The PDK used here is ASAP7 with modified .lib files: the timing, capacitance and power values were changed, while the .lef, .gds and wire RC files are unchanged. All results below are for the modified .lib, and differ from what the original PDK gives.

===== src/rtl/keypad_pkg.sv =====
// keypad_pkg: shared definitions for the 4x4 elevator keypad scan path.
//   NUM_COLS / NUM_ROWS : keypad geometry (fixed at 4x4)
//   key_code_t          : {col, row} key code handed to the request logic
//   scan_state_t        : column-slot phase (SETTLE, SAMPLE)
//   lowest_set()        : index of the lowest set bit of a row vector
package keypad_pkg;

    localparam int unsigned NUM_COLS = 4;
    localparam int unsigned NUM_ROWS = 4;

    typedef struct packed {
        logic [1:0] col;
        logic [1:0] row;
    } key_code_t;

    typedef enum logic [0:0] {
        SETTLE = 1'b0,
        SAMPLE = 1'b1
    } scan_state_t;

    function automatic logic [1:0] lowest_set(input logic [NUM_ROWS-1:0] v);
        logic [1:0] idx;
        logic       found;
        idx   = '0;
        found = 1'b0;
        for (int unsigned i = 0; i < NUM_ROWS; i++) begin
            if (v[i] && !found) begin
                idx   = 2'(i);
                found = 1'b1;
            end
        end
        return idx;
    endfunction

endpackage


===== src/rtl/keypad_col_sequencer.sv =====
// keypad_col_sequencer: drives the keypad columns one-hot and times each
// column slot as SETTLE_CYCLES of line settling followed by SAMPLE_CYCLES
// with the edge-detect enable high.
//   clk, rst   : clock, asynchronous active-high reset
//   col        : one-hot column drive (registered)
//   col_idx    : binary index of the driven column
//   en         : edge-detect enable, high only in SAMPLE (registered)
//   slot_last  : high on the final SAMPLE cycle of the current slot
module keypad_col_sequencer
    import keypad_pkg::*;
#(
    parameter int unsigned SETTLE_CYCLES = 2,
    parameter int unsigned SAMPLE_CYCLES = 4
) (
    input  logic                clk,
    input  logic                rst,
    output logic [NUM_COLS-1:0] col,
    output logic [1:0]          col_idx,
    output logic                en,
    output logic                slot_last
);

    localparam int unsigned MAXC = (SETTLE_CYCLES > SAMPLE_CYCLES) ? SETTLE_CYCLES : SAMPLE_CYCLES;
    localparam int unsigned CW   = (MAXC > 1) ? $clog2(MAXC) : 1;
    localparam logic [CW-1:0] SETTLE_LAST = CW'(SETTLE_CYCLES - 1);
    localparam logic [CW-1:0] SAMPLE_LAST = CW'(SAMPLE_CYCLES - 1);

    scan_state_t   state;
    logic [CW-1:0] cnt;

    assign slot_last = (state == SAMPLE) && (cnt == SAMPLE_LAST);

    always_ff @(posedge clk or posedge rst) begin
        if (rst) begin
            state   <= SETTLE;
            cnt     <= '0;
            col     <= NUM_COLS'(1);
            col_idx <= '0;
            en      <= 1'b0;
        end else begin
            case (state)
                SETTLE: begin
                    if (cnt == SETTLE_LAST) begin
                        state <= SAMPLE;
                        cnt   <= '0;
                        en    <= 1'b1;
                    end else begin
                        cnt <= cnt + 1'b1;
                    end
                end
                SAMPLE: begin
                    if (cnt == SAMPLE_LAST) begin
                        // column advances on the same edge that re-enters SETTLE
                        state   <= SETTLE;
                        cnt     <= '0;
                        en      <= 1'b0;
                        col     <= {col[NUM_COLS-2:0], col[NUM_COLS-1]};
                        col_idx <= col_idx + 2'd1;
                    end else begin
                        cnt <= cnt + 1'b1;
                    end
                end
                default: begin
                    state <= SETTLE;
                    cnt   <= '0;
                    en    <= 1'b0;
                end
            endcase
        end
    end

endmodule


===== src/rtl/keypad_scanner.sv =====
// keypad_scanner: scans a 4x4 keypad, suppresses repeats from held keys and
// hands one key code at a time to the request logic over valid/ready.
//   clk, rst      : clock, asynchronous active-high reset
//   col           : one-hot column drive
//   en            : enable to the per-column edge-detect stage
//   row           : synchronized raw row levels (high = pressed)
//   button_pulse  : per-row rising-edge pulses from the edge-detect stage
//   key_code      : {col_idx, row_idx} of the buffered key
//   key_valid     : key_code holds an unconsumed key
//   key_ready     : consumer accepts key_code this cycle
module keypad_scanner
    import keypad_pkg::*;
#(
    parameter int unsigned SETTLE_CYCLES = 2,
    parameter int unsigned SAMPLE_CYCLES = 4
) (
    input  logic                clk,
    input  logic                rst,
    output logic [NUM_COLS-1:0] col,
    output logic                en,
    input  logic [NUM_ROWS-1:0] row,
    input  logic [NUM_ROWS-1:0] button_pulse,
    output logic [3:0]          key_code,
    output logic                key_valid,
    input  logic                key_ready
);

    logic [1:0]          col_idx;
    logic                slot_last;
    logic [NUM_ROWS-1:0] held [NUM_COLS];
    logic [NUM_ROWS-1:0] cand;
    logic [NUM_ROWS-1:0] held_next;
    logic [1:0]          row_sel;
    logic                accept;
    key_code_t           code_q;

    keypad_col_sequencer #(
        .SETTLE_CYCLES (SETTLE_CYCLES),
        .SAMPLE_CYCLES (SAMPLE_CYCLES)
    ) u_seq (
        .clk       (clk),
        .rst       (rst),
        .col       (col),
        .col_idx   (col_idx),
        .en        (en),
        .slot_last (slot_last)
    );

    // en doubles as the SAMPLE qualifier for incoming pulses
    assign cand    = button_pulse & ~held[col_idx] & {NUM_ROWS{en}};
    assign row_sel = lowest_set(cand);
    assign accept  = (|cand) && (!key_valid || key_ready);

    // release mask first, then the newly accepted bit so it wins on a tie
    always_comb begin
        held_next = held[col_idx];
        if (slot_last) begin
            held_next = held_next & row;
        end
        if (accept) begin
            held_next[row_sel] = 1'b1;
        end
    end

    always_ff @(posedge clk or posedge rst) begin
        if (rst) begin
            for (int unsigned i = 0; i < NUM_COLS; i++) begin
                held[i] <= '0;
            end
            code_q    <= '0;
            key_valid <= 1'b0;
        end else begin
            held[col_idx] <= held_next;
            if (accept) begin
                code_q    <= '{col: col_idx, row: row_sel};
                key_valid <= 1'b1;
            end else if (key_valid && key_ready) begin
                key_valid <= 1'b0;
            end
        end
    end

    assign key_code = code_q;

endmodule


===== config.mk =====
export PLATFORM = asap7
export DESIGN_NAME = keypad_scanner
export DESIGN_NICKNAME = d
export VERILOG_FILES = /design/src/rtl/keypad_pkg.sv /design/src/rtl/keypad_col_sequencer.sv /design/src/rtl/keypad_scanner.sv
export SDC_FILE = /design/constraint.sdc
export NUM_CORES = 1
export LEC_CHECK = 0
export BUFFER_PORTS_ARGS = -buffer_cell BUFx4_ASAP7_75t_R
export CAP_MARGIN = 10
export CELL_PAD_IN_SITES_DETAIL_PLACEMENT = 1
export CELL_PAD_IN_SITES_GLOBAL_PLACEMENT = 2
export CORE_AREA = 1 1 8.8 9
export CORNER = TC
export CTS_CLUSTER_SIZE = 20
export DETAILED_ROUTE_END_ITERATION = 12
export DIE_AREA = 0 0 9.8 10
export PLACE_DENSITY = 0.88
export SLEW_MARGIN = 20
export SYNTH_ARGS = -nofsm -noshare
export SYNTH_HDL_FRONTEND = slang
export SYNTH_SLANG_ARGS = --single-unit
export TC_NLDM_LIB_FILES = /design/modified/asap7sc7p5t_AO_RVT_TT_nldm_211120.lib /design/modified/asap7sc7p5t_INVBUF_RVT_TT_nldm_220122.lib /design/modified/asap7sc7p5t_OA_RVT_TT_nldm_211120.lib /design/modified/asap7sc7p5t_SIMPLE_RVT_TT_nldm_211120.lib /design/modified/asap7sc7p5t_SEQ_RVT_TT_nldm_220123.lib

===== constraint.sdc =====
# times in ps, capacitances in fF
create_clock -name clk -period 690 [get_ports clk]
set_input_delay 34.5 -clock clk [delete_from_list [all_inputs] [get_ports clk]]
set_output_delay 34.5 -clock clk [all_outputs]
set_load 2 [all_outputs]

===== asap7_excerpts/config.mk =====
# From asap7/config.mk (excerpt)
# A value set with ?= is a default, which the design's own settings replace.
export DONT_USE_CELLS          = *x1p*_ASAP7* *xp*_ASAP7*
export DONT_USE_CELLS          += SDF* ICG*
export IO_PLACER_H             ?= M4
export IO_PLACER_V             ?= M5
export PLACE_DENSITY ?= 0.60
export MIN_ROUTING_LAYER       ?= M2
export MIN_CLK_ROUTING_LAYER   ?= M4
export MAX_ROUTING_LAYER       ?= M7

===== asap7_excerpts/tech.lef =====
# From asap7/lef/asap7_tech_1x_201209.lef (excerpt)
LAYER M1
  TYPE ROUTING ;
  DIRECTION VERTICAL ;
  PITCH 0.036 ;
  WIDTH 0.018 ;
END M1
LAYER M2
  TYPE ROUTING ;
  DIRECTION HORIZONTAL ;
  WIDTH 0.018 ;
  PITCH 0.045 0.036 ;
END M2
LAYER M3
  TYPE ROUTING ;
  DIRECTION VERTICAL ;
  PITCH 0.036 ;
  WIDTH 0.018 ;
END M3
LAYER M4
  TYPE ROUTING ;
  DIRECTION HORIZONTAL ;
  PITCH 0.048 ;
  WIDTH 0.024 ;
END M4
LAYER M5
  TYPE ROUTING ;
  DIRECTION VERTICAL ;
  PITCH 0.048 ;
  WIDTH 0.024 ;
END M5
LAYER M6
  TYPE ROUTING ;
  DIRECTION HORIZONTAL ;
  PITCH 0.064 ;
  WIDTH 0.032 ;
END M6
LAYER M7
  TYPE ROUTING ;
  DIRECTION VERTICAL ;
  PITCH 0.064 ;
  WIDTH 0.032 ;
  TYPE ROUTING ;
  DIRECTION VERTICAL ;
END M7
# From asap7/lef/asap7sc7p5t_28_R_1x_220121a.lef (excerpt)
SITE asap7sc7p5t
  CLASS CORE ;
  SIZE 0.054 BY 0.270 ;
END asap7sc7p5t

===== asap7_excerpts/setRC.tcl =====
# From asap7/setRC.tcl (excerpt)
# kohm/um and fF/um, for estimates until the routed wires are extracted.
set_layer_rc -layer M2 -resistance 4.62311E-02 -capacitance 1.84542E-01
set_layer_rc -layer M3 -resistance 3.63251E-02 -capacitance 1.53955E-01
set_layer_rc -layer M4 -resistance 2.03083E-02 -capacitance 1.89434E-01
set_layer_rc -layer M5 -resistance 1.93005E-02 -capacitance 1.71593E-01
set_layer_rc -layer M6 -resistance 1.18619E-02 -capacitance 1.76146E-01
set_layer_rc -layer M7 -resistance 1.25311E-02 -capacitance 1.47030E-01
set_wire_rc -signal -resistance 3.23151E-02 -capacitance 1.73323E-01
set_wire_rc -clock -resistance 5.13971E-02 -capacitance 1.44549E-01

===== asap7_excerpts/modified/cells.lib =====
/* modified .lib: these are not the original PDK's values */
/* Excerpt of the modified library that the flow read. It holds, for a selection of cell families,
   the type with the most total area after synthesis of the first run. It also covers part of the
   worst setup path after layout of the first run. Some of that path's arcs have their delay table,
   with only the index points near the path's slews and loads. Where several tables fit an arc's
   edges, the slowest sets its delay; tables that set no delay on this path are left out. Further
   tables are examples, with their first few index points only. All files have the units and
   conditions of the first. Other cells, attributes and tables are omitted. */
/* /design/modified/asap7sc7p5t_AO_RVT_TT_nldm_211120.lib (modified) */
library (asap7sc7p5t_AO_RVT_TT_nldm_211120) {
  delay_model : table_lookup;
  capacitive_load_unit (1,ff);
  leakage_power_unit : "1pW";
  time_unit : "1ps";
  voltage_unit : "1V";
  nom_voltage : 0.7;
  lu_table_template (delay_template_7x7_x1) {
    variable_1 : input_net_transition;
    variable_2 : total_output_net_capacitance;
  }
  cell (AO21x1_ASAP7_75t_R) {
    area : 0.08748;
    leakage_power () {
      value : 158.946;
    }
    pin (Y) {
      direction : output;
      function : "(A1 * A2) + (B)";
      timing () {
        related_pin : "A1";
        timing_sense : positive_unate;
        timing_type : combinational;
        cell_rise (delay_template_7x7_x1) {
          index_1 ("5, 10");
          index_2 ("0.72, 1.44");
          values ( \
            "17.5016, 20.9368", \
            "18.6646, 22.098" \
          );
        }
      }
    }
    pin (A1) {
      direction : input;
      capacitance : 0.467061;
    }
    pin (A2) {
      direction : input;
      capacitance : 0.478817;
    }
    pin (B) {
      direction : input;
      capacitance : 0.479419;
    }
  }
}
/* /design/modified/asap7sc7p5t_INVBUF_RVT_TT_nldm_220122.lib (modified) */
library (asap7sc7p5t_INVBUF_RVT_TT_nldm_211120) {
  lu_table_template (delay_template_7x7_x1) {
    variable_1 : input_net_transition;
    variable_2 : total_output_net_capacitance;
  }
  cell (BUFx2_ASAP7_75t_R) {
    area : 0.0729;
    leakage_power () {
      value : 221.01;
    }
    pin (Y) {
      direction : output;
      function : "A";
      timing () {
        related_pin : "A";
        timing_sense : positive_unate;
        timing_type : combinational;
        cell_rise (delay_template_7x7_x1) {
          index_1 ("5, 10, 20");
          index_2 ("1.44, 2.88, 5.76");
          values ( \
            "16.2821, 19.47, 25.2144", \
            "17.9913, 21.1121, 26.9619", \
            "21.0973, 24.2392, 29.9583" \
          );
        }
      }
    }
    pin (A) {
      direction : input;
      capacitance : 0.582364;
    }
  }
  cell (INVx1_ASAP7_75t_R) {
    area : 0.04374;
    leakage_power () {
      value : 95.1554;
    }
    pin (Y) {
      direction : output;
      function : "!A";
    }
    pin (A) {
      direction : input;
      capacitance : 0.60133;
    }
  }
  cell (INVx2_ASAP7_75t_R) {
    area : 0.05832;
    pin (Y) {
      direction : output;
      function : "!A";
      timing () {
        related_pin : "A";
        timing_sense : negative_unate;
        timing_type : combinational;
        cell_fall (delay_template_7x7_x1) {
          index_1 ("80, 160");
          index_2 ("2.88, 5.76, 11.52");
          values ( \
            "20.6155, 29.3765, 42.093", \
            "27.1236, 39.0673, 56.5085" \
          );
        }
      }
    }
    pin (A) {
      direction : input;
      capacitance : 1.15703;
    }
  }
}
/* /design/modified/asap7sc7p5t_OA_RVT_TT_nldm_211120.lib (modified) */
library (asap7sc7p5t_OA_RVT_TT_nldm_211120) {
  lu_table_template (delay_template_7x7_x1) {
    variable_1 : input_net_transition;
    variable_2 : total_output_net_capacitance;
  }
  power_lut_template (power_template_7x7_x1) {
    variable_1 : input_transition_time;
    variable_2 : total_output_net_capacitance;
  }
  cell (OA211x2_ASAP7_75t_R) {
    area : 0.11664;
    pin (Y) {
      direction : output;
      function : "(A1 * B * C) + (A2 * B * C)";
      timing () {
        related_pin : "C";
        timing_sense : positive_unate;
        timing_type : combinational;
        when : "(A1 * A2 * B)";
        cell_fall (delay_template_7x7_x1) {
          index_1 ("20, 40");
          index_2 ("1.44, 2.88");
          values ( \
            "51.3669, 56.3373", \
            "60.7243, 65.6874" \
          );
        }
      }
    }
    pin (A1) {
      direction : input;
      capacitance : 0.375831;
    }
    pin (A2) {
      direction : input;
      capacitance : 0.398019;
    }
    pin (B) {
      direction : input;
      capacitance : 0.303235;
    }
    pin (C) {
      direction : input;
      capacitance : 0.31143;
    }
  }
  cell (OA21x2_ASAP7_75t_R) {
    area : 0.10206;
    leakage_power () {
      value : 359.2;
    }
    pin (Y) {
      direction : output;
      function : "(A1 * B) + (A2 * B)";
      internal_power () {
        related_pin : "B";
        when : "(!A1 * A2)";
        rise_power (power_template_7x7_x1) {
          index_1 ("5, 10, 20");
          index_2 ("1.44, 2.88, 5.76");
          values ( \
            "0.21454, 0.224908, 0.235426", \
            "0.209966, 0.220021, 0.230809", \
            "0.204798, 0.209452, 0.221169" \
          );
        }
      }
    }
    pin (A1) {
      direction : input;
      capacitance : 0.427107;
    }
    pin (A2) {
      direction : input;
      capacitance : 0.450366;
    }
    pin (B) {
      direction : input;
      capacitance : 0.440944;
    }
  }
}
/* /design/modified/asap7sc7p5t_SIMPLE_RVT_TT_nldm_211120.lib (modified) */
library (asap7sc7p5t_SIMPLE_RVT_TT_nldm_211120) {
  lu_table_template (delay_template_7x7_x1) {
    variable_1 : input_net_transition;
    variable_2 : total_output_net_capacitance;
  }
  power_lut_template (power_template_7x7_x1) {
    variable_1 : input_transition_time;
    variable_2 : total_output_net_capacitance;
  }
  cell (AND2x2_ASAP7_75t_R) {
    area : 0.08748;
    leakage_power () {
      value : 202.211;
    }
    pin (Y) {
      direction : output;
      function : "(A * B)";
      timing () {
        related_pin : "A";
        timing_sense : positive_unate;
        timing_type : combinational;
        cell_rise (delay_template_7x7_x1) {
          index_1 ("5, 10");
          index_2 ("1.44, 2.88, 5.76");
          values ( \
            "16.6784, 19.7538, 25.0972", \
            "17.718, 20.7842, 26.1481" \
          );
        }
      }
    }
    pin (A) {
      direction : input;
      capacitance : 0.45916;
    }
    pin (B) {
      direction : input;
      capacitance : 0.500006;
    }
  }
  cell (NAND2x1_ASAP7_75t_R) {
    area : 0.08748;
    leakage_power () {
      value : 212.579;
    }
    pin (Y) {
      direction : output;
      function : "(!A) + (!B)";
      timing () {
        related_pin : "B";
        timing_sense : negative_unate;
        timing_type : combinational;
        cell_rise (delay_template_7x7_x1) {
          index_1 ("20, 40");
          index_2 ("0.72, 1.44");
          values ( \
            "11.5783, 14.5985", \
            "15.465, 19.5857" \
          );
        }
      }
      internal_power () {
        related_pin : "B";
        rise_power (power_template_7x7_x1) {
          index_1 ("5, 10, 20");
          index_2 ("0.72, 1.44, 2.88");
          values ( \
            "0.182261, 0.189512, 0.195384", \
            "0.175091, 0.180771, 0.187342", \
            "0.167998, 0.17232, 0.178867" \
          );
        }
      }
    }
    pin (A) {
      direction : input;
      capacitance : 0.841656;
    }
    pin (B) {
      direction : input;
      capacitance : 0.841781;
    }
  }
  cell (NOR2x1_ASAP7_75t_R) {
    area : 0.08748;
    leakage_power () {
      value : 187.924;
    }
    pin (Y) {
      direction : output;
      function : "(!A * !B)";
      timing () {
        related_pin : "A";
        timing_sense : negative_unate;
        timing_type : combinational;
        cell_rise (delay_template_7x7_x1) {
          index_1 ("5, 10, 20");
          index_2 ("0.72, 1.44, 2.88");
          values ( \
            "7.78677, 10.1407, 14.778", \
            "9.04829, 11.4208, 16.0822", \
            "11.0512, 13.6912, 18.3776" \
          );
        }
      }
    }
    pin (A) {
      direction : input;
      capacitance : 1.04141;
    }
    pin (B) {
      direction : input;
      capacitance : 1.05787;
    }
  }
  cell (OR2x2_ASAP7_75t_R) {
    area : 0.08748;
    leakage_power () {
      value : 414.513;
    }
    pin (Y) {
      direction : output;
      function : "(A) + (B)";
    }
    pin (A) {
      direction : input;
      capacitance : 0.521919;
    }
    pin (B) {
      direction : input;
      capacitance : 0.536387;
    }
  }
  cell (OR4x1_ASAP7_75t_R) {
    area : 0.10206;
    pin (Y) {
      direction : output;
      function : "(A) + (B) + (C) + (D)";
      timing () {
        related_pin : "D";
        timing_sense : positive_unate;
        timing_type : combinational;
        cell_fall (delay_template_7x7_x1) {
          index_1 ("10, 20, 40");
          index_2 ("2.88, 5.76, 11.52");
          values ( \
            "57.042, 70.0837, 93.3368", \
            "59.2659, 72.2993, 95.5564", \
            "63.2388, 76.2682, 99.5194" \
          );
        }
      }
    }
    pin (A) {
      direction : input;
      capacitance : 0.61406;
    }
    pin (B) {
      direction : input;
      capacitance : 0.568411;
    }
    pin (C) {
      direction : input;
      capacitance : 0.56421;
    }
    pin (D) {
      direction : input;
      capacitance : 0.584249;
    }
  }
  cell (TIEHIx1_ASAP7_75t_R) {
    area : 0.04374;
    leakage_power () {
      value : 1.88519;
    }
    pin (H) {
      direction : output;
      function : "1";
    }
  }
  cell (XNOR2x2_ASAP7_75t_R) {
    area : 0.16038;
    leakage_power () {
      value : 626.823;
    }
    pin (Y) {
      direction : output;
      function : "(A * B) + (!A * !B)";
      timing () {
        related_pin : "A";
        timing_sense : positive_unate;
        timing_type : combinational;
        when : "B";
        cell_rise (delay_template_7x7_x1) {
          index_1 ("5, 10, 20");
          index_2 ("1.44, 2.88");
          values ( \
            "26.8129, 31.338", \
            "28.2266, 32.7511", \
            "30.9793, 35.4888" \
          );
        }
      }
    }
    pin (A) {
      direction : input;
      capacitance : 0.836483;
    }
    pin (B) {
      direction : input;
      capacitance : 0.808699;
    }
  }
}
/* /design/modified/asap7sc7p5t_SEQ_RVT_TT_nldm_220123.lib (modified) */
library (asap7sc7p5t_SEQ_RVT_TT_nldm_220123) {
  lu_table_template (delay_template_7x7) {
    variable_1 : input_net_transition;
    variable_2 : total_output_net_capacitance;
  }
  power_lut_template (passive_power_template_7x1) {
    variable_1 : input_transition_time;
  }
  cell (DFFASRHQNx1_ASAP7_75t_R) {
    area : 0.37908;
    leakage_power () {
      value : 793.526;
    }
    pin (QN) {
      direction : output;
      function : "IQN";
      timing () {
        related_pin : "CLK";
        timing_sense : non_unate;
        timing_type : rising_edge;
        cell_rise (delay_template_7x7) {
          index_1 ("20, 40");
          index_2 ("5.76, 11.52");
          values ( \
            "63.9897, 82.457", \
            "68.2291, 86.678" \
          );
        }
      }
    }
    pin (CLK) {
      direction : input;
      capacitance : 0.370319;
      internal_power () {
        when : "(!D * !RESETN * !SETN * !QN)";
        rise_power (passive_power_template_7x1) {
          index_1 ("5, 10, 20");
          values ( \
            "0.355129, 0.351264, 0.344773" \
          );
        }
      }
    }
    pin (D) {
      direction : input;
      capacitance : 0.449343;
    }
    pin (RESETN) {
      direction : input;
      capacitance : 0.591832;
    }
    pin (SETN) {
      direction : input;
      capacitance : 0.86356;
    }
    ff (IQN,IQNN) {
      clear : "!SETN";
      clocked_on : "CLK";
      next_state : "!D";
      preset : "!RESETN";
    }
  }
}

Results with the modified .lib:
* Cells and area after synthesis of the first run, for the excerpt's cell types *
instances and area
  cell                           number  area (sq um)
  DFFASRHQNx1                    31      11.751
  NAND2x1                        32      2.799
  OA21x2                         25      2.552
  AO21x1                         14      1.225
  INVx1                          24      1.050
  OA211x2                        6       0.700
  NOR2x1                         5       0.437
  OR2x2                          5       0.437
  AND2x2                         4       0.350
  XNOR2x2                        2       0.321
  BUFx2                          3       0.219
  OR4x1                          2       0.204
  INVx2                          1       0.058
  TIEHIx1                        1       0.044
  types not in the excerpt (14)  17      2.129
  all cells                      172     24.276

* Slew, load and delay along the final worst setup path of the first run *
Extracted parasitics: loads include the wires, and delays are computed at the effective capacitance, not at the whole load.

start of the path
  path type = register to register
  clock arrival at the launching flip-flop = 45.7 ps

arc by arc
  cell         arc        edge in and out  wire delay to the input (ps)  slew at the input (ps)  fanout  output load (fF)  arc delay (ps)
  DFFASRHQNx1  CLK to QN  rise to rise     0.0                           23.7                    13      10.70             80.3
  INVx2        A to Y     rise to fall     0.3                           82.9                    8       5.52              28.6
  OA211x2      C to Y     fall to fall     0.7                           34.5                    3       2.38              61.4
  OR4x1        D to Y     fall to fall     0.2                           23.0                    4       3.16              60.9
  OA21x2       A2 to Y    fall to fall     0.4                           37.4                    5       3.39              46.2
  NAND2x1      B to Y     fall to rise     0.3                           22.8                    2       1.06              13.6
  OA21x2       A2 to Y    rise to rise     0.0                           17.8                    1       0.50              26.8

end of the path
  arrival = 365.5 ps
  required time = 722.4 ps
  slack = 356.9 ps

Results with the modified .lib:
==> metrics.cfg, run 1 <==
[placement]
pre_cts_ws_ps = 365
dp_hpwl_microns = 361
port-buffer-count = 20
place.gp.congestion = 0.545

[worst_setup_path]
critPathLaunchType = flip-flop
cp.required_ps = 722
crit_top_cell = OA21x2
crit_cells = 6
crit_fanout = 13
cpPeakStageDelay_ps = 80
crit_chain = INVx2, OA211x2, OR4x1, OA21x2, NAND2x1, OA21x2
slowest_stage = DFFASRHQNx1
path_buf_inv = 1
critical_path_arrival_ps = 365
critPathKind = flip-flop to flip-flop
crit_family = compound AO/OA/AOI/OAI gates
rr_worst_depth = 6
critPathCaptureType = flip-flop

[final_layout]
num_antenna_cells = 0
fin_util_pct = 48.8
layout.nets = 235
drive_gt1_share_pct = 32.4
areaGrowthSynthToFinish_pct = 21.6

[floorplanning]
die_width_microns = 9.80
io-pin-count = 21
floorplan.initialDensity_pct = 40.2
fp.coreArea_sq_um = 60.5
rows = 29
die_h_microns = 10
fp.dieArea_sq_um = 98.0

[sta]
post-route-period-util_pct = 48.3
fin_crit_ps = 333
rsz0062_at_grt = no
drv_slew = 0
fin_tns_setup_ps = 0
hold_viol_final = 0
tightest_slew_ps = 205
slew_headroom_pct = 36.1
fin_ws_ps = 357
fmax_ghz = 3.00
setup_violations = 0
hold-worst-slack_ps = 39.9
final.setup_skew_ps = 3.28

[clock_network]
ctsHoldBuffers = 0
cts_sinks = 31
cts.reportedPaths.clkPinSlew_ps = 24
h-tree-depth = 2
insertion_delay_ps = 46
cts_root_buffer = BUFx2
cts_resized = 0
cts-buffers-inserted = 5
cts_setup_buffers = 0
cts_tree = done
clk_path_buf_depth = 2

[synth]
ys.warnings.count = 1
yosysTopAreaCellShare_pct = 48.4
ys_types = 28
syn_area_sq_um = 24.3
synth-async-reset-ratio_pct = 100
syn-instance-count = 172
synth_seq_cells = 31
synth_top_cell_by_area = DFFASRHQNx1
ys.flop_type = DFFASRHQNx1
synth.most_common_cell = NAND2x1
ys_top_cells_by_area = DFFASRHQNx1 48%, NAND2x1 12%, OA21x2 11%, AO21x1 5.0%, INVx1 4.3%
avgSynthCellArea_sq_um = 0.141
synth-seq-area-share_pct = 48.4
netlist_top_cells_count = 32 x NAND2x1, 31 x DFFASRHQNx1, 25 x OA21x2

[route]
vias = 1674
m2Wirelength_microns = 210
drtIter0Drc = 26
wl_per_cell_microns = 1.69
ant_nets = 0
wl_m3_microns = 229
drt_wl_total_microns = 477
drc = 0
wl_m4_microns = 24
drtPass1Iterations = 2
vias_per_cell = 5.92

[worst_hold_path]
hold_depth = 4
hold_path_class = input pin to flip-flop

[grt]
grt_use_total_pct = 6.44
grt_pass1_wl_microns = 794
grt_pass1_vias = 1623
grt_overflow = 0
grt_max_degree = 32

[flow_run]
max_cap_violations = 0

[power]
ir_drop_v = 0.000857
finalPower_w = 0.000133
p_leak_nw = 45.3
powerDensity_nw_per_um2 = 4520

[outcome]
status = completed

-- stage by stage --
stage	instances	cell area (sq um)
after detailed placement	275	28.8
final	283	29.5
after global routing	283	29.5
after floorplan	202	25.6
after global placement	275	28.8
after CTS	283	29.5
-- cells by family (layout without fill, tap and decap cells) --
| logic type | count (synthesis) | after routing | share of synthesized area [%] |
|---|---|---|---|
| AOI/OAI and AO/OA | 52 | 52 | 22.6 |
| xor gates and xnor gates | 2 | 2 | 1.32 |
| DFF | 31 | 31 | 48.4 |
| buffers and inverters | 30 | 53 | 6.55 |
| other | 1 | 31 | 0.180 |
| and+or+nand+nor | 56 | 56 | 20.9 |
-- cells in the final DEF (no fill, tap or decap) --
| cell type | synthesis | layout |
|---|---|---|
| OR4x1 | 2 | 2 |
| AND4x1 | 1 | 1 |
| OA22x2 | 1 | 1 |
| INVx1 | 24 | 24 |
| NAND2x1 | 32 | 32 |
| AND2x2 | 4 | 4 |
| AO21x1 | 14 | 14 |
| BUFx2 | 3 | 6 |
| OA211x2 | 6 | 6 |
| OR2x2 | 5 | 5 |
| INVx2 | 1 | 1 |
| DFFASRHQNx1 | 31 | 31 |
| AND5x1 | 2 | 2 |
| AND3x1 | 1 | 1 |
| OR3x1 | 3 | 3 |
| XNOR2x2 | 2 | 2 |
| OAI21x1 | 1 | 1 |
| BUFx4 | 0 | 20 |
| OAI22x1 | 1 | 1 |
| AOI21x1 | 1 | 1 |
| OA31x2 | 1 | 1 |
| OA21x2 | 25 | 25 |
| TIEHIx1 | 1 | 31 |
| NOR2x1 | 5 | 5 |
| AO22x1 | 1 | 1 |
| BUFx5 | 0 | 2 |
| AOI22x1 | 1 | 1 |
| NAND3x1 | 1 | 1 |
-- state kept, by name, summed over array words and instances (netlist names) --
register / cells
u_seq.state: 1
held: 16
u_seq.en: 1
u_seq.cnt: 2
u_seq.col_idx: 2
key_code: 4
key_valid: 1
u_seq.col: 4
-- worst min-delay path, stage by stage --
cell,delay (ps)
BUFx4,22
INVx1,7
OR4x1,25
NAND3x1,9
-- power by group --
group | total, W | internal (W) | switching [W]
sequential | 0.0000692 | 0.0000649 | 0.00000435
clock | 0.0000322 | 0.0000172 | 0.0000149
combinational | 0.0000320 | 0.0000196 | 0.0000124
total | 0.000133 | 0.000102 | 0.0000317
-- final timing paths --
| kind | endpoint | startpoint | slack (ps) |
|---|---|---|---|
| max | key_code[3] | u_seq.col_idx[0] | 357 |
| min in group asynchronous | key_code[3] | rst | 51 |
| max in group asynchronous | u_seq.col[0] | rst | 572 |
| min | key_valid | button_pulse[1] | 40 |
| min reg2reg | u_seq.cnt[0] | u_seq.cnt[0] | 44 |
| max reg2reg | key_code[3] | u_seq.col_idx[0] | 357 |
-- layer usage --
metal / GRT usage [%] / share of wire [%]
M2: 14.6 / 44
M3: 12.8 / 48
M4: 1.77 / 5.0
M5: 2.14 / 2.5
M6: 0 / 0
M7: 0 / 0
-- final cells by class --
cell class / count / area, sq um
Tap cell: 58 / 1.69
Tie cell: 31 / 1.36
Fill cell: 427 / 31.0
Clock buffer: 8 / 0.671
Sequential cell: 31 / 11.8
Inverter: 25 / 1.11
Multi-Input combinational cell: 110 / 10.9
Timing Repair Buffer: 20 / 2.04
Power figures use the tool's default switching activity.
==> run 2, diff against run 1 <==
--- a/config.mk
+++ b/config.mk
@@ -9,12 +9,12 @@
 export CAP_MARGIN = 10
 export CELL_PAD_IN_SITES_DETAIL_PLACEMENT = 1
 export CELL_PAD_IN_SITES_GLOBAL_PLACEMENT = 2
-export CORE_AREA = 1 1 8.8 9
+export CORE_AREA = 1 1 9 9.2
 export CORNER = TC
 export CTS_CLUSTER_SIZE = 20
 export DETAILED_ROUTE_END_ITERATION = 12
-export DIE_AREA = 0 0 9.8 10
-export PLACE_DENSITY = 0.88
+export DIE_AREA = 0 0 10 10.2
+export PLACE_DENSITY = 0.84
 export SLEW_MARGIN = 20
 export SYNTH_ARGS = -nofsm -noshare
 export SYNTH_HDL_FRONTEND = slang
==> constraint.sdc (replaced) <==
# times in ps, capacitances in fF
create_clock -name clk -period 310 [get_ports clk]
set_input_delay 15.5 -clock clk [delete_from_list [all_inputs] [get_ports clk]]
set_output_delay 15.5 -clock clk [all_outputs]
set_load 2 [all_outputs]
Results with the modified .lib:
==> run 2 against run 1 <==
Effect of this change: utilization fell by 2.1 points; largest power group unchanged; clock power grew 110%; wire length decreased by 2.5%; critical path type unchanged; global-route usage shrank 0.40 points; critical endpoint is now key_code[2]; cell count rose by 2.5%; highest routed layer unchanged; design area increased by 1.7%; sequential power increased by 120%; via count increased by 0.30%.
==> metrics.cfg, run 2 (synthesis gave the netlist of run 1 again) <==
[floorplanning]
fp.coreArea_sq_um = 64.3  ; was 60.5 sq um
floorplan.initialDensity_pct = 37.8  ; was 40.2%
die_h_microns = 10.2  ; was 10 microns
fp.dieArea_sq_um = 102  ; was 98.0 sq um
io-pin-count = 21  ; unchanged
die_width_microns = 10  ; was 9.80 microns
rows = 30  ; was 29

[grt]
grt_use_total_pct = 6.04  ; was 6.44%
grt_pass1_wl_microns = 758  ; was 794 microns
grt_pass1_vias = 1578  ; was 1,623
grt_max_degree = 21  ; was 32
grt_overflow = 0  ; unchanged

[worst_hold_path]
hold_path_class = input pin to async pin  ; was input pin to flip-flop

[route]
drc = 0  ; unchanged
wl_per_cell_microns = 1.60  ; was 1.69 microns
ant_nets = 0  ; unchanged
drtIter0Drc = 13  ; was 26
vias_per_cell = 5.79  ; was 5.92
vias = 1679  ; was 1,674
drtPass1Iterations = 3  ; was 2
drt_wl_total_microns = 465  ; was 477 microns

[final_layout]
fill_cells = 449  ; was 427
areaGrowthSynthToFinish_pct = 23.6  ; was 21.6%
num_antenna_cells = 0  ; unchanged
fin_util_pct = 46.7  ; was 48.8%
drive_gt1_share_pct = 33.9  ; was 32.4%
largest_reg_flops = 16  ; unchanged
layout.nets = 241  ; was 235
final_common_cell = NAND2x1  ; unchanged
largest_register = held  ; unchanged
final_cell_mix = 32 x NAND2x1, 31 x DFFASRHQNx1, 31 x TIEHIx1  ; unchanged

[worst_setup_path]
crit_fanout = 14  ; was 13
critical_path_arrival_ps = 337  ; was 365 ps
critPathLaunchType = flip-flop  ; unchanged
critPathCaptureType = flip-flop  ; unchanged
critPathKind = flip-flop to flip-flop  ; unchanged
cp.required_ps = 343  ; was 722 ps
rr_worst_depth = 6  ; unchanged

[clock_network]
cts_resized = 0  ; unchanged
cts_sinks = 31  ; unchanged
ctsHoldBuffers = 1  ; was 0
insertion_delay_ps = 47  ; was 46 ps
cts_tree = done  ; unchanged
cts_setup_buffers = 0  ; unchanged
cts.reportedPaths.clkPinSlew_ps = 24  ; about the same
cts_root_buffer = BUFx2  ; unchanged
clk_path_buf_depth = 2  ; unchanged
cts-buffers-inserted = 5  ; unchanged
h-tree-depth = 2  ; unchanged

[flow_run]
max_cap_violations = 0  ; unchanged

[sta]
hold_viol_final = 0  ; unchanged
final.setup_skew_ps = 3.25  ; was 3.28 ps
tightest_slew_ps = 82.2  ; was 205 ps
setup_violations = 0  ; unchanged
slew_headroom_pct = 74.3  ; was 36.1%
fin_tns_setup_ps = 0  ; unchanged
fmax_ghz = 3.29  ; was 3.00 GHz
post-route-period-util_pct = 98.0  ; was 48.3%
fin_crit_ps = 304  ; was 333 ps
rsz0062_at_grt = no  ; unchanged
drv_slew = 0  ; unchanged

[placement]
port-buffer-count = 20  ; unchanged
dp_hpwl_microns = 366  ; was 361 microns
place.gp.congestion = 0.545  ; unchanged

[power]
powerDensity_nw_per_um2 = 9750  ; was 4520 nW/um^2
p_leak_nw = 46.7  ; was 45.3 nW
ir_drop_v = 0.00184  ; was 0.000857 V
finalPower_w = 0.000292  ; was 0.000133 W

[outcome]
status = completed  ; unchanged

## run 2: final cells by class
type / instances / area (sq um) / share of cell area, %
well taps: 60 / 1.75 / 5.83
inverters: 25 / 1.11 / 3.69
clock buffers: 7 / 0.598 / 1.99
multi-input cells: 110 / 10.9 / 36.3
repair buffers: 26 / 2.55 / 8.50
flip-flops and latches: 31 / 11.8 / 39.2
tie cells: 31 / 1.36 / 4.52
## run 2: where the power goes
group          leakage [nW]  total (W)  switching [W]  internal (W)
clock                  1.02  0.0000675      0.0000341     0.0000334
sequential             14.1   0.000153     0.00000912      0.000144
combinational          31.6  0.0000716      0.0000274     0.0000441
total                  46.7   0.000292      0.0000706      0.000222
## run 2: per-stage QoR
stage | instance area, sq um | cells | hold WS [ps] | worst slack, ps
2_1_floorplan | 25.6 | 202 | 39.2 | 41.2
3_3_place_gp | 29.3 | 282 | 42.2 | 11.5
3_5_place_dp | 29.3 | 282 | 41.8 | 12.3
4_1_cts | 30.0 | 290 | 12.3 | 7.95
5_1_grt | 30.0 | 290 | 12.2 | 0.812
6_report | 30.0 | 290 | 11.8 | 6.16
## run 2: worst max-delay path, stage by stage, from the launching register on
cell and delay (ps):
DFFASRHQNx1 79, NAND2x1 13, OA211x2 50, OR4x1 59
OA21x2 45, NAND2x1 14, OA21x2 28
## run 2: per-layer routing
layer / global-route usage (%) / vias to the layer above / wire length [microns]
M7: 0 / - / 0
M3: 11.8 / 62 / 229
M4: 1.80 / 17 / 24
M5: 2.01 / 0 / 13
M1: - / 648 / -
M2: 13.9 / 952 / 197
M6: 0 / 0 / 0
## run 2: final timing paths
path | startpoint | endpoint | slack [ps]
worst max-delay path | u_seq.col_idx[1] | key_code[2] | 6
worst min-delay path | rst | u_seq.cnt[1] | 12
worst max register to register | u_seq.col_idx[1] | key_code[2] | 6
worst min register to register | u_seq.cnt[0] | u_seq.cnt[0] | 43
max in group asynchronous | rst | held[6] | 227
min in group clk | button_pulse[1] | key_valid | 17
==> run 3, diff against run 2 <==
--- a/config.mk
+++ b/config.mk
@@ -9,11 +9,11 @@
 export CAP_MARGIN = 10
 export CELL_PAD_IN_SITES_DETAIL_PLACEMENT = 1
 export CELL_PAD_IN_SITES_GLOBAL_PLACEMENT = 2
-export CORE_AREA = 1 1 9 9.2
+export CORE_AREA = 1 1 9.5 8.8
 export CORNER = TC
 export CTS_CLUSTER_SIZE = 20
 export DETAILED_ROUTE_END_ITERATION = 12
-export DIE_AREA = 0 0 10 10.2
+export DIE_AREA = 0 0 10.5 9.8
 export PLACE_DENSITY = 0.84
 export SLEW_MARGIN = 20
 export SYNTH_ARGS = -nofsm -noshare
Results with the modified .lib:
==> run 3 against run 2 <==
Effect of this change: count of clock-buffer cells in the layout up 1; largest power group unchanged; critical endpoint is now key_code[3]; power down 0.18%; highest routed layer unchanged; cell count down 1.4%; design area down 0.53%; clock skew up 0.17 ps; utilization up 0.20 points; flip-flop and latch count unchanged; hold slack better by 7.4 ps; register-to-register slack better by 5 ps; critical path depth unchanged; via count down 1.1%.
==> metrics.cfg, run 3 (synthesis gave the netlist of run 1 again) <==
[sta]
fin_crit_ps = 299  ; was 304 ps
final.setup_skew_ps = 3.42  ; was 3.25 ps
slew_headroom_pct = 37.6  ; was 74.3%
fmax_ghz = 3.35  ; was 3.29 GHz
hold_viol_final = 0  ; unchanged
post-route-period-util_pct = 96.3  ; was 98.0%
rsz0062_at_grt = no  ; unchanged
tightest_slew_ps = 200  ; was 82.2 ps
drv_slew = 0  ; unchanged
setup_violations = 0  ; unchanged
fin_tns_setup_ps = 0  ; unchanged

[final_layout]
regArea_sq_um = 11.8  ; unchanged
drive_gt1_share_pct = 33.9  ; unchanged
final_cell_mix = 32 x NAND2x1, 31 x DFFASRHQNx1, 31 x TIEHIx1  ; unchanged
layout.nets = 240  ; was 241
num_antenna_cells = 0  ; unchanged
fin_util_pct = 46.9  ; was 46.7%
areaGrowthSynthToFinish_pct = 22.9  ; was 23.6%
largest_register = held  ; unchanged
fill_cells = 427  ; was 449
largest_reg_flops = 16  ; unchanged
multiInputGateArea_sq_um = 10.9  ; unchanged
final_common_cell = NAND2x1  ; unchanged

[worst_setup_path]
rr_worst_depth = 6  ; unchanged
cp.required_ps = 344  ; was 343 ps
critPathLaunchType = flip-flop  ; unchanged
critPathKind = flip-flop to flip-flop  ; unchanged
r2r-start = u_seq.col_idx[1]  ; unchanged
reg2reg_to = key_code[3]  ; was key_code[2]
crit_fanout = 13  ; was 14
critPathCapture = key_code[3]  ; was key_code[2]
startpoint = u_seq.col_idx[1]  ; unchanged
critPathCaptureType = flip-flop  ; unchanged
critical_path_arrival_ps = 332  ; was 337 ps
r2r_slack_ps = 11  ; was 6 ps

[power]
p_leak_nw = 46.8  ; was 46.7 nW
ir_drop_v = 0.00231  ; was 0.00184 V
powerDensity_nw_per_um2 = 9780  ; was 9750 nW/um^2

[grt]
grt_pass1_vias = 1572  ; was 1,578
grt_max_degree = 32  ; was 21
grt_pass1_wl_microns = 762  ; was 758 microns
grt_overflow = 0  ; unchanged
grt_use_total_pct = 5.82  ; was 6.04%

[route]
vias_per_cell = 5.80  ; was 5.79
ant_nets = 0  ; unchanged
wl_m3_microns = 202  ; was 229 microns
drc = 0  ; unchanged
wl_per_cell_microns = 1.58  ; was 1.60 microns
wl_m4_microns = 28  ; was 24 microns
drtPass1Iterations = 2  ; was 3
drt_wl_total_microns = 452  ; was 465 microns
m2Wirelength_microns = 207  ; was 197 microns
drtIter0Drc = 49  ; was 13
vias = 1660  ; was 1,679

[placement]
place.gp.congestion = 0.533  ; was 0.545
dp_hpwl_microns = 351  ; was 366 microns
port-buffer-count = 20  ; unchanged

[clock_network]
cts-buffers-inserted = 5  ; unchanged
cts.reportedPaths.clkPinSlew_ps = 25  ; was 24 ps
insertion_delay_ps = 47  ; about the same
cts_sinks = 31  ; unchanged
cts_root_buffer = BUFx2  ; unchanged
cts_tree = done  ; unchanged
clk_path_buf_depth = 2  ; unchanged
h-tree-depth = 2  ; unchanged
cts_resized = 0  ; unchanged
cts_setup_buffers = 0  ; unchanged
ctsHoldBuffers = 0  ; was 1

[worst_hold_path]
hold_path_class = input pin to flip-flop  ; was input pin to async pin

[floorplanning]
die_h_microns = 9.80  ; was 10.2 microns
io-pin-count = 21  ; unchanged
fp.coreArea_sq_um = 63.7  ; was 64.3 sq um
die_width_microns = 10.5  ; was 10 microns
floorplan.initialDensity_pct = 38.1  ; was 37.8%
rows = 28  ; was 30
fp.dieArea_sq_um = 103  ; was 102 sq um

[outcome]
status = completed  ; unchanged

[flow_run]
max_cap_violations = 0  ; unchanged

-- run 3: worst min path at each step --
stage | startpoint | cells past startpoint | endpoint
floorplan | u_seq.cnt[0] | 0 | u_seq.cnt[0]
detailed placement | u_seq.cnt[0] | 0 | u_seq.cnt[0]
global route | button_pulse[1] | 4 | key_valid
global placement | u_seq.cnt[0] | 0 | u_seq.cnt[0]
CTS | button_pulse[1] | 4 | key_valid
finish | button_pulse[1] | 4 | key_valid
-- run 3: per-layer routing --
metal | vias up | part of all wire, % | track usage [%]
M7 | - | 0 | 0
M5 | 0 | 3.1 | 1.95
M2 | 926 | 46 | 14.7
M3 | 72 | 45 | 10.2
M4 | 15 | 6.2 | 1.85
M6 | 0 | 0 | 0
M1 | 647 | - | -
-- run 3: final cells by class --
type                    count  share of cell area, %
clock buffers               8                   2.10
inverters                  25                   3.71
multi-input cells         110                   36.5
flip-flops and latches     31                   39.4
well taps                  56                   5.47
tie cells                  31                   4.54
repair buffers             25                   8.30
-- run 3: metrics by stage --
step / area [sq um] / power, W / setup WS [ps] / hold WS, ps / cells
6_report: 29.8 / 0.000292 / 11.3 / 19.2 / 286
2_1_floorplan: 25.6 / 0.000211 / 41.2 / 39.2 / 202
4_1_cts: 29.8 / 0.000294 / 13.2 / 16.6 / 286
3_5_place_dp: 29.2 / 0.000228 / 17.6 / 43.5 / 278
5_1_grt: 29.8 / 0.000303 / 4.29 / 18.7 / 286
3_3_place_gp: 29.2 / 0.000228 / 20.2 / 43.0 / 278
-- run 3: where the power goes --
part           internal, W  switching (W)  leakage [nW]
combinational    0.0000437      0.0000272          31.7
clock            0.0000324      0.0000349         0.995
sequential        0.000144     0.00000937          14.1
-- run 3: worst max-delay path, stage by stage (launching register included) --
cell         delay, ps
DFFASRHQNx1         75
NAND2x1             12
OA211x2             49
OR4x1               61
OA21x2              46
NAND2x1             14
OA21x2              27
